**src/rtl/err_pkt_pkg.sv**
```systemverilog
// Shared types and helpers for the error-telemetry packet framer.
package err_pkt_pkg;

  typedef enum logic [1:0] {
    IDLE = 2'd0,
    HDR  = 2'd1,
    PAY  = 2'd2,
    CSUM = 2'd3
  } state_t;

  localparam logic [31:0] DEF_SYNC_WORD = 32'h5504_90EB;

  // Total bytes on the wire: sync header, payload, optional checksum.
  function automatic int unsigned pkt_len(input int unsigned n_ch,
                                          input int unsigned cnt_bytes,
                                          input int unsigned add_csum);
    return 32'd4 + n_ch * cnt_bytes + add_csum;
  endfunction

endpackage

```
**src/rtl/err_pkt_framer.sv**
```systemverilog
// Snapshots N_CH error counters on start and streams sync header, payload and
// optional mod-256 checksum over a valid/ready byte interface.
module err_pkt_framer
  import err_pkt_pkg::*;
#(
  parameter int unsigned N_CH      = 11,
  parameter int unsigned CNT_BYTES = 1,
  parameter logic [31:0] SYNC_WORD = DEF_SYNC_WORD,
  parameter bit          ADD_CSUM  = 1'b1
) (
  input  logic                          clk,
  input  logic                          rst_n,
  input  logic [N_CH*CNT_BYTES*8-1:0]   cnt_flat,
  input  logic                          start,
  output logic [7:0]                    dout,
  output logic                          dout_valid,
  input  logic                          dout_ready,
  output logic                          dout_last,
  output logic                          busy,
  output logic                          done,
  output logic                          start_drop
);

  localparam int unsigned PAY_BYTES = N_CH * CNT_BYTES;
  localparam int unsigned PAY_W     = PAY_BYTES * 8;
  localparam int unsigned LEN       = pkt_len(N_CH, CNT_BYTES, ADD_CSUM ? 32'd1 : 32'd0);
  localparam int unsigned IDX_W     = $clog2(LEN + 1);

  localparam logic [IDX_W-1:0] HDR_END  = IDX_W'(3);
  localparam logic [IDX_W-1:0] PAY_END  = IDX_W'(3 + PAY_BYTES);
  localparam logic [IDX_W-1:0] LEN_LAST = IDX_W'(LEN - 1);

  if (PAY_BYTES > 255 || CNT_BYTES == 0 || CNT_BYTES > 4 || N_CH == 0) begin : g_param_err
    $error("err_pkt_framer: N_CH*CNT_BYTES must be 1..255 and CNT_BYTES 1..4");
  end

  // Reorder the counters into wire order (channel 0 first, MS byte first) so
  // the shifter only ever pops its low byte.
  logic [PAY_W-1:0] snap;
  for (genvar j = 0; j < PAY_BYTES; j++) begin : g_snap
    localparam int unsigned SRC = (j / CNT_BYTES) * CNT_BYTES + (CNT_BYTES - 1 - (j % CNT_BYTES));
    assign snap[j*8 +: 8] = cnt_flat[SRC*8 +: 8];
  end

  state_t           state;
  logic [IDX_W-1:0] idx;
  logic [IDX_W-1:0] idx_nxt;
  logic [PAY_W-1:0] shreg;
  logic [7:0]       csum;
  logic [7:0]       sync_byte;

  assign idx_nxt = idx + IDX_W'(1);

  // Header byte that follows the one currently presented.
  always_comb begin
    sync_byte = SYNC_WORD[7:0];
    case (idx_nxt[1:0])
      2'd1:    sync_byte = SYNC_WORD[15:8];
      2'd2:    sync_byte = SYNC_WORD[23:16];
      2'd3:    sync_byte = SYNC_WORD[31:24];
      default: sync_byte = SYNC_WORD[7:0];
    endcase
  end

  // FSM, payload shifter and checksum accumulator; idx counts the byte on dout.
  always_ff @(posedge clk or negedge rst_n) begin
    if (!rst_n) begin
      state      <= IDLE;
      idx        <= '0;
      shreg      <= '0;
      csum       <= 8'h00;
      dout       <= 8'h00;
      dout_valid <= 1'b0;
      dout_last  <= 1'b0;
      busy       <= 1'b0;
      done       <= 1'b0;
      start_drop <= 1'b0;
    end else begin
      done       <= 1'b0;
      start_drop <= start && busy;
      case (state)
        IDLE: begin
          if (start) begin
            shreg      <= snap;
            csum       <= 8'h00;
            idx        <= '0;
            dout       <= SYNC_WORD[7:0];
            dout_valid <= 1'b1;
            dout_last  <= 1'b0;
            busy       <= 1'b1;
            state      <= HDR;
          end
        end
        default: begin
          if (dout_valid && dout_ready) begin
            if (dout_last) begin
              state      <= IDLE;
              idx        <= '0;
              dout_valid <= 1'b0;
              dout_last  <= 1'b0;
              busy       <= 1'b0;
              done       <= 1'b1;
            end else begin
              idx       <= idx_nxt;
              dout_last <= (idx_nxt == LEN_LAST);
              if (idx < HDR_END) begin
                dout  <= sync_byte;
                state <= HDR;
              end else if (idx < PAY_END) begin
                dout  <= shreg[7:0];
                shreg <= shreg >> 8;
                csum  <= csum + shreg[7:0];
                state <= PAY;
              end else begin
                dout  <= csum;
                state <= CSUM;
              end
            end
          end
        end
      endcase
    end
  end

endmodule

```
**config.mk**
```make
export PLATFORM = ihp-sg13g2
export DESIGN_NAME = err_pkt_framer
export DESIGN_NICKNAME = d
export VERILOG_FILES = /design/src/rtl/err_pkt_pkg.sv /design/src/rtl/err_pkt_framer.sv
export SDC_FILE = /design/constraint.sdc
export NUM_CORES = 1
export LEC_CHECK = 0
export BUFFER_PORTS_ARGS = -buffer_cell sg13g2_buf_1
export CAP_MARGIN = 20
export CORE_MARGIN = 20
export CORE_UTILIZATION = 62
export DETAILED_ROUTE_END_ITERATION = 16
export PLACE_DENSITY = 0.92
export SYNTH_ARGS = -nofsm -noshare
export SYNTH_HDL_FRONTEND = slang
export SYNTH_SLANG_ARGS = --single-unit
```
**constraint.sdc**
```tcl
create_clock -name clk -period 2.45 [get_ports clk]
set_clock_uncertainty 0.1 [all_clocks]
set_input_delay 0.245 -clock clk [delete_from_list [all_inputs] [get_ports clk]]
set_output_delay 0.245 -clock clk [all_outputs]
set_load 0.005 [all_outputs]
```
# After elaboration in Yosys (flattened, before gate mapping)

Index checks and enable logic that the tools add are counted.

Add/subtract/negate cells: 2
$lt $le $gt $ge: 2
Eq/ne operators: 7
Muxes and demuxes: 40
Reductions and logical operators: 10

Operators by type and width:

| operator            | count |
|---|---|
| $mux 88             | 6 |
| $mux 8              | 12 |
| $pmux 8 s3          | 1 |
| $mux 5              | 4 |
| $mux 1              | 12 |
| $mux 2              | 5 |
| $add 8x8->8         | 1 |
| $reduce_and 3->1    | 2 |
| $reduce_bool 2->1   | 3 |
| $add 5x1->5 const B | 1 |
| $eq 5x4->1 const B  | 1 |
| $lt 5x2->1 const B  | 1 |
| $lt 5x4->1 const B  | 1 |
| $reduce_and 5->1    | 1 |
| $eq 2x2->1 const B  | 2 |
| $ne 2x1->1 const B  | 2 |
| $eq 2x1->1 const B  | 1 |
| $logic_and 1x1->1   | 2 |
| $logic_not 2->1     | 1 |
| $ne 2x2->1 const B  | 1 |
| $reduce_and 2->1    | 1 |

Register bits after elaboration: 115
Output and inout bits: 13
Logic and storage cells: 70

# Logic depth before layout (Yosys ltp)

Gate-level depths: netlist of the first run.

Word-level depth: 7
Depth in mapped cells: 10
Depth with buffers taken out: 7

# Worst setup path after synthesis of the first run

No wires, ideal clock.

Kind: register to register
From: register idx[3]
To: register shreg[0]
Setup time: 127 ps
Arrival time: 1099 ps
Data required time: 2223 ps
Slack: 1123 ps
Cell stages (with the launch flop): 10
Path buffers: 4
Clock period less this slack: 1327 ps
Path through: dfrbpq_1 buf_8 and2_1 a221oi_1 and2_1 buf_8 nor2_2 buf_16 buf_16 o21ai_1

Word-level cells in the longest chain between the ends: 3

RTL lines:

| what                                                                    | line                                         | text |
|---|---|---|
| from (decl)                                                             | err_pkt_framer.sv:46                         | `logic [IDX_W-1:0] idx;` |
| from (signal assigned)                                                  | err_pkt_framer.sv:104                        | `idx <= idx_nxt;` |
| $lt 5x2->1 / $lt 5x4->1 (equally long branches)                         | err_pkt_framer.sv:106, err_pkt_framer.sv:109 |  |
| $ne 2x1->1 (no source line) / $reduce_bool 2->1 (equally long branches) | n/a                                          |  |
| $reduce_and 5->1 (no source line) (*)                                   | n/a                                          |  |
| to (signal assigned)                                                    | err_pkt_framer.sv:84                         | `shreg <= snap;` |
| to (signal assigned)                                                    | err_pkt_framer.sv:111                        | `shreg <= shreg >> 8;` |
| to (decl)                                                               | err_pkt_framer.sv:48                         | `logic [PAY_W-1:0] shreg;` |

Mark *: on every way between the ends. The rest lies on a longest branch, timed or not.
A chain may end at the register's enable or synchronous reset.

# Worst setup path in the final report of the first run

From: register idx[1]
To: register shreg[51]

Same word-level chain as after synthesis.

==> results of run 1 <==
==> power by group through the flow <==
stage | registers, mW | clock network, mW | logic, mW
floorplan | 3.80 | 0 | 2.33
global placement | 3.91 | 0 | 2.09
detailed placement | 3.94 | 0 | 2.24
CTS | 3.91 | 1.56 | 2.36
global route | 3.98 | 1.71 | 2.72
finish | 3.94 | 1.62 | 2.45
==> final cells by class <==
type                    count  share of cell area (%)
clock inverters            13                   0.509
flip-flops and latches    115                    40.6
repair buffers            271                    19.4
clock buffers              49                    6.16
multi-input cells         495                    32.5
inverters                  21                   0.823
==> per-layer routing <==
layer,vias up,wire (um)
Metal2,2929,14300
Metal4,0,2510
Metal3,400,9990
Metal1,2966,-
Metal5,-,0
==> critical path, delay by kind of cell (launching register included) <==
family	cells	cell delay (ns)
simple gates	3	0.40
compound gates	2	0.43
flops	1	0.28
buf+inv	3	0.42
==> layout by cell type (no fill, tap or decap), types with 3 or more instances in the layout <==
master,n
nand2_1,103
and2_1,88
xnor2_1,4
buf_1,190
nor4_1,3
or3_1,6
a21o_1,4
mux2_1,8
a21oi_1,94
o21ai_1,112
buf_4,33
nor2_1,12
or2_1,6
dfrbpq_1,115
nand3_1,11
nor3_1,4
buf_8,16
nand2b_1,8
xor2_1,4
a221oi_1,6
a22oi_1,10
inv_1,34
dlygate4sd3_1,81
==> cells by family (layout without fill, tap and decap cells) <==
group | count (synthesis) | count (layout) | synth area share (%)
and+or+nand+nor | 253 | 253 | 18.7
buffers and inverters | 80 | 354 | 11.2
AOI/OAI and AO/OA | 226 | 226 | 18.5
xor gates and xnor gates | 8 | 8 | 1.02
muxes | 8 | 8 | 1.27
DFF | 115 | 115 | 49.3
==> what timing repair did <==
item                                    4_1_cts  5_1_grt
hold buffers                                 78        3
setup buffers                                 0        0
endpoints found under the setup margin        0        0
endpoints found under the hold margin        78        3
==> how the worst min path moves through the flow <==
stage                                startpoint               endpoint  slack [ns]  cells after the start
after floorplan           shreg[10]$_DFFE_PN0P_  shreg[10]$_DFFE_PN0P_        0.16                      2
after global placement    shreg[28]$_DFFE_PN0P_  shreg[28]$_DFFE_PN0P_        0.17                      2
after detailed placement  shreg[26]$_DFFE_PN0P_  shreg[26]$_DFFE_PN0P_        0.18                      2
after CTS                          cnt_flat[21]  shreg[21]$_DFFE_PN0P_      0.0009                      4
after global routing                cnt_flat[1]   shreg[1]$_DFFE_PN0P_      -0.002                      4
final                               cnt_flat[1]   shreg[1]$_DFFE_PN0P_       0.002                      4
==> Yosys cell counts (all sizes together), types with 3 or more instances <==
library cell | number | area, um^2
xor2 | 4 | 58.1
a22oi | 10 | 108
nor2 | 14 | 109
nor4 | 3 | 32.7
a221oi | 6 | 87.1
dfrbpq | 115 | 5630
o21ai | 112 | 1020
mux2 | 8 | 145
nand2 | 105 | 769
buf | 53 | 1080
nor3 | 4 | 36.3
nand3 | 11 | 99.8
and2 | 88 | 798
a21oi | 94 | 853
nand2b | 8 | 72.6
dlygate4sd2 | 6 | 87.1
xnor2 | 4 | 58.1
inv | 21 | 114
or3 | 6 | 76.2
a21o | 4 | 50.8
or2 | 6 | 54.4
==> registers in the layout, indices dropped and copies added (netlist names) <==
signal and cells:
done 1, dout_last 1, state 2, shreg 88
start_drop 1, idx 5, csum 8, busy 1
dout 8
==> metrics by stage <==
step           util (%)  instances  setup slack [ns]
3_5_place_dp       65.0        821             0.717
6_report           77.6        964             0.660
3_3_place_gp       65.0        821             0.847
5_1_grt            77.6        964             0.471
4_1_cts            77.3        961             0.720
2_1_floorplan         -        690              1.12
==> results.yml, run 1 <==
routing:
  viasPerCell: 6.53
  drtPass1Iterations: 5
  wl_per_cell_um: 27.8
  routed-via-count: 6295
  first_iter_violations: 470
  finalWirelength_mm: 26.8
  drc: 0
  ant_nets: 0
synthesis:
  syn-num-nets: 782
  synth_seq_area_share_pct: 49.3
  synthCells: 690
  ys_seq_elements: 115
  avgSynthCellArea_um2: 16.6
  syn_area_um2: 11400
  yosysWarnings: 1
  synthFlopType: "dfrbpq_1"
  synth_cell_types: 31
sta:
  maxSlewHeadroom_pct: 74.7
  fin_crit_sh_pct: 73.1
  rsz0062_at_grt: "no"
  setup_viol: 0
  timing.fmax_mhz: 559
  drv_slew: 0
  drv_fanout: 1
  post-route-min-period_ns: 1.79
  setup-tns-final_ns: 0
  worstMarginPinSlew_ns: 0.633
  hold_violations: 0
  holdWs_ns: 0.00166
flow_run:
  cap_violations: 0
worst_setup_path:
  crit_start: "idx[1]$_DFFE_PN0P_"
  crit_type: "flip-flop to flip-flop"
  timing.rr.end: "shreg[51]$_DFFE_PN0P_"
  critPathSlowestCell: "a221oi_1"
  crit_chain: "nand2_1, a221oi_1, and2_1, nor2_2, buf_1, buf_1, buf_1, o21ai_1"
  worstReg2RegStart: "idx[1]$_DFFE_PN0P_"
  critPathMaxFanout: 8
  reg2reg_slack_ns: 0.66
  critPathMostFrequentCell: "buf_1"
  crit_required_ns: 2.62
  crit_path_end: "shreg[51]$_DFFE_PN0P_"
  end_kind: "flip-flop"
  crit_arrival_ns: 1.96
  reg2reg_depth: 8
  slowest_delay_ns: 0.29
  critPathLaunchType: "flip-flop"
pwr:
  p_leak_nw: 374
  p_clk_share_pct: 20.2
  p_int_mw: 5.51
  vdd_drop_max_mv: 9.91
  p_total_mw: 8.00
  power.net_switching_mw: 2.49
  swShare_pct: 31.1
  power_density_nw_per_um2: 576
  p_seq_share_pct: 49.2
  combPwrFrac_pct: 30.6
die:
  die_area_um2: 30900
  die_w_um: 176
  tap_cells: 0
  fp-row-count: 35
  initial_core_util_pct: 63.9
  boundaryPins: 105
  dieHeight_um: 176
  core_um2: 17900
placed_design:
  buffer_ports.inserted: 104
  dp_hpwl_mm: 17.3
  gp_congestion: 0.558
  placed_area_um2: 11600
global_route:
  busiest_layer: "Metal2"
  overflow: 0
  grtUsagemetal2_pct: 33.1
  grt_max_degree: 17
  grt_pass1_wl_mm: 41.5
  grt_use_metal3_pct: 14.5
  grt_use_total_pct: 11.7
  antenna_found_initial: 0
  first_global_vias: 6001
  metal4_usage_pct: 1.51
clock_network:
  clock_path_buffers: 3
  cts_htree_levels: 5
  clkLatencyLatePin_ns: 0.43
  clk_pin_slew_ns: 0.04
  root_buffer: "buf_4"
  cts_sinks: 115
  cts_resized: 0
  cts_tree: "done"
  cts_buffers: 49
layout:
  drive_gt1_share_pct: 5.50
  final_area_um2: 13900
  register_area_um2: 5630
  area_delta_synth_final_pct: 21.5
  fill_cells: 669
  multi_input_area_um2: 4520
  antenna_cells: 0
  final_nets: 1045
run_status:
  status: "finished, violations left"
  violations: "fanout limit"
hold_path:
  min_path_type: "primary input to flip-flop"
Power figures use the tool's default switching activity.
==> run 2: changes to the inputs <==
--- a/config.mk
+++ b/config.mk
@@ -8,9 +8,9 @@
 export BUFFER_PORTS_ARGS = -buffer_cell sg13g2_buf_1
 export CAP_MARGIN = 20
 export CORE_MARGIN = 20
-export CORE_UTILIZATION = 62
+export CORE_UTILIZATION = 57
 export DETAILED_ROUTE_END_ITERATION = 16
-export PLACE_DENSITY = 0.92
+export PLACE_DENSITY = 0.86
 export SYNTH_ARGS = -nofsm -noshare
 export SYNTH_HDL_FRONTEND = slang
 export SYNTH_SLANG_ARGS = --single-unit
==> constraint.sdc (replaced) <==
create_clock -name clk -period 1.7 [get_ports clk]
set_clock_uncertainty 0.1 [all_clocks]
set_input_delay 0.17 -clock clk [delete_from_list [all_inputs] [get_ports clk]]
set_output_delay 0.17 -clock clk [all_outputs]
set_load 0.005 [all_outputs]
==> results.yml, run 2 (same netlist as run 1, synthesis figures left out) <==
run_status:
  status: "finished, violations left"
  violations: "fanout limit"
layout:
  fill_cells: 717
  final_cell_mix: "193 x buf_1, 115 x dfrbpq_1, 112 x o21ai_1"
  final_nets: 1063
  regMostFlops: "shreg"
  drive_gt1_share_pct: 6.52
  area_delta_synth_final_pct: 29.2
  register_area_um2: 5630
  largest_register_ffs: 88
  finalCoreUtilization_pct: 76.9
  final_common_cell: "buf_1"
  stdcell_count: 982
  reg_top3: "shreg x88, csum x8, dout x8"
  multi_input_area_um2: 4530
  antenna_cells: 0
sta:
  setup-tns-final_ns: 0
  holdWs_ns: 0.00522
  worstMarginPinSlew_ns: 0.384
  fin_crit_sh_pct: 94.1
  post-route-min-period_ns: 1.60
  drv_fanout: 1
  maxSlewHeadroom_pct: 84.7
  timing.fmax_mhz: 625
  hold_violations: 0
  drv_slew: 0
  rsz0062_at_grt: "no"
  setup_viol: 0
placed_design:
  post-place-cells: 829
  gp_congestion: 0.549
  dp_hpwl_mm: 17.2
  buffer_ports.inserted: 104
worst_setup_path:
  crit_buf_inv: 3
  critPathSlowestCell: "dfrbpq_1"
  crit_chain: "nand2_1, a221oi_1, and2_2, nor2_2, buf_2, buf_2, buf_1, o21ai_1"
  critPathMaxFanout: 8
  reg2reg_slack_ns: 0.10
  cp.depth: 8
  critical-path-top-delay-family: "buffers and inverters"
  crit_type: "flip-flop to flip-flop"
  crit_start: "idx[1]$_DFFE_PN0P_"
  crit_path_end: "shreg[43]$_DFFE_PN0P_"
  timing.rr.end: "shreg[43]$_DFFE_PN0P_"
  worstReg2RegStart: "idx[1]$_DFFE_PN0P_"
  critPathMostFrequentCell: "buf_2"
  end_kind: "flip-flop"
  critPathLaunchType: "flip-flop"
  reg2reg_depth: 8
  crit_required_ns: 1.80
  crit_arrival_ns: 1.70
  slowest_delay_ns: 0.26
routing:
  finalWirelength_mm: 27.9
  drc: 0
  routed-via-count: 6417
  first_iter_violations: 527
  drtPass1Iterations: 5
  viasPerCell: 6.53
  wl_per_cell_um: 28.4
  ant_nets: 0
flow_run:
  cap_violations: 0
global_route:
  grt_use_total_pct: 11.1
  grt_pass1_wl_mm: 41.9
  antenna_found_initial: 0
  overflow: 0
  grt_max_degree: 17
  first_global_vias: 6017
pwr:
  p_leak_nw: 424
  p_total_mw: 13.3
  vdd_drop_max_mv: 15.0
  power_density_nw_per_um2: 902
clock_network:
  clk_pin_slew_ns: 0.03
  cts_tree: "done"
  root_buffer: "buf_8"
  clock_path_buffers: 3
  cts_sinks: 115
  clkLatencyLatePin_ns: 0.37
  cts_htree_levels: 5
  cts_buffers: 49
die:
  core_um2: 19200
  dieHeight_um: 182
  tap_cells: 0
  die_area_um2: 33000
  boundaryPins: 105
  fp-row-count: 36
  initial_core_util_pct: 59.5
  die_w_um: 182
hold_path:
  min_path_cells: 4
  min_path_type: "primary input to flip-flop"
run 2: cell count changes in the layout (fill, tap and decap cells not counted), sizes merged:
cell and delta:
dlygate4sd3 +6, buf +12
run 2: routing by layer:
layer | share of wire [%] | wire [um] | GRT usage [%]
Metal3 | 37 | 10300 | 14.2
Metal5 | 0.097 | 27 | 0
Metal4 | 8.7 | 2430 | 0.878
Metal2 | 54 | 15100 | 31.5
run 2: worst min path at each step:
stage	from	to
after CTS	cnt_flat[69]	shreg[69]$_DFFE_PN0P_
final	cnt_flat[69]	shreg[69]$_DFFE_PN0P_
after floorplan	shreg[10]$_DFFE_PN0P_	shreg[10]$_DFFE_PN0P_
after global routing	cnt_flat[69]	shreg[69]$_DFFE_PN0P_
after detailed placement	shreg[27]$_DFFE_PN0P_	shreg[27]$_DFFE_PN0P_
after global placement	shreg[29]$_DFFE_PN0P_	shreg[29]$_DFFE_PN0P_
run 2: stage by stage:
step | area (um^2) | worst slack, ns
after floorplan | 11400 | 0.373
after global placement | 11700 | 0.207
after detailed placement | 11700 | 0.0951
after CTS | 14700 | 0.0600
after global routing | 14800 | 0.0117
final | 14800 | 0.101
run 2: timing repair:
action	CTS	global route
hold buffers	87	0
setup buffers	0	4
resized for setup	0	6
setup endpoints to repair	0	15
hold endpoints to repair	88	0
run 2: final cells by class:
type | instances | area share (%)
Multi-Input combinational cell | 495 | 30.6
Clock inverter | 13 | 0.479
Sequential cell | 115 | 38.1
Clock buffer | 49 | 10.2
Inverter | 21 | 0.774
Timing Repair Buffer | 289 | 19.8
run 2: power breakdown:
group          total [mW]  switching, mW  internal (mW)
clock network        3.96           1.15           2.81
logic                3.69           2.25           1.43
registers            5.69          0.498           5.19
run 2: tightest hold or removal path: stages:
cell and delay [ns]:
buf_1 0.07, and2_1 0.07, a21oi_1 0.06, o21ai_1 0.06
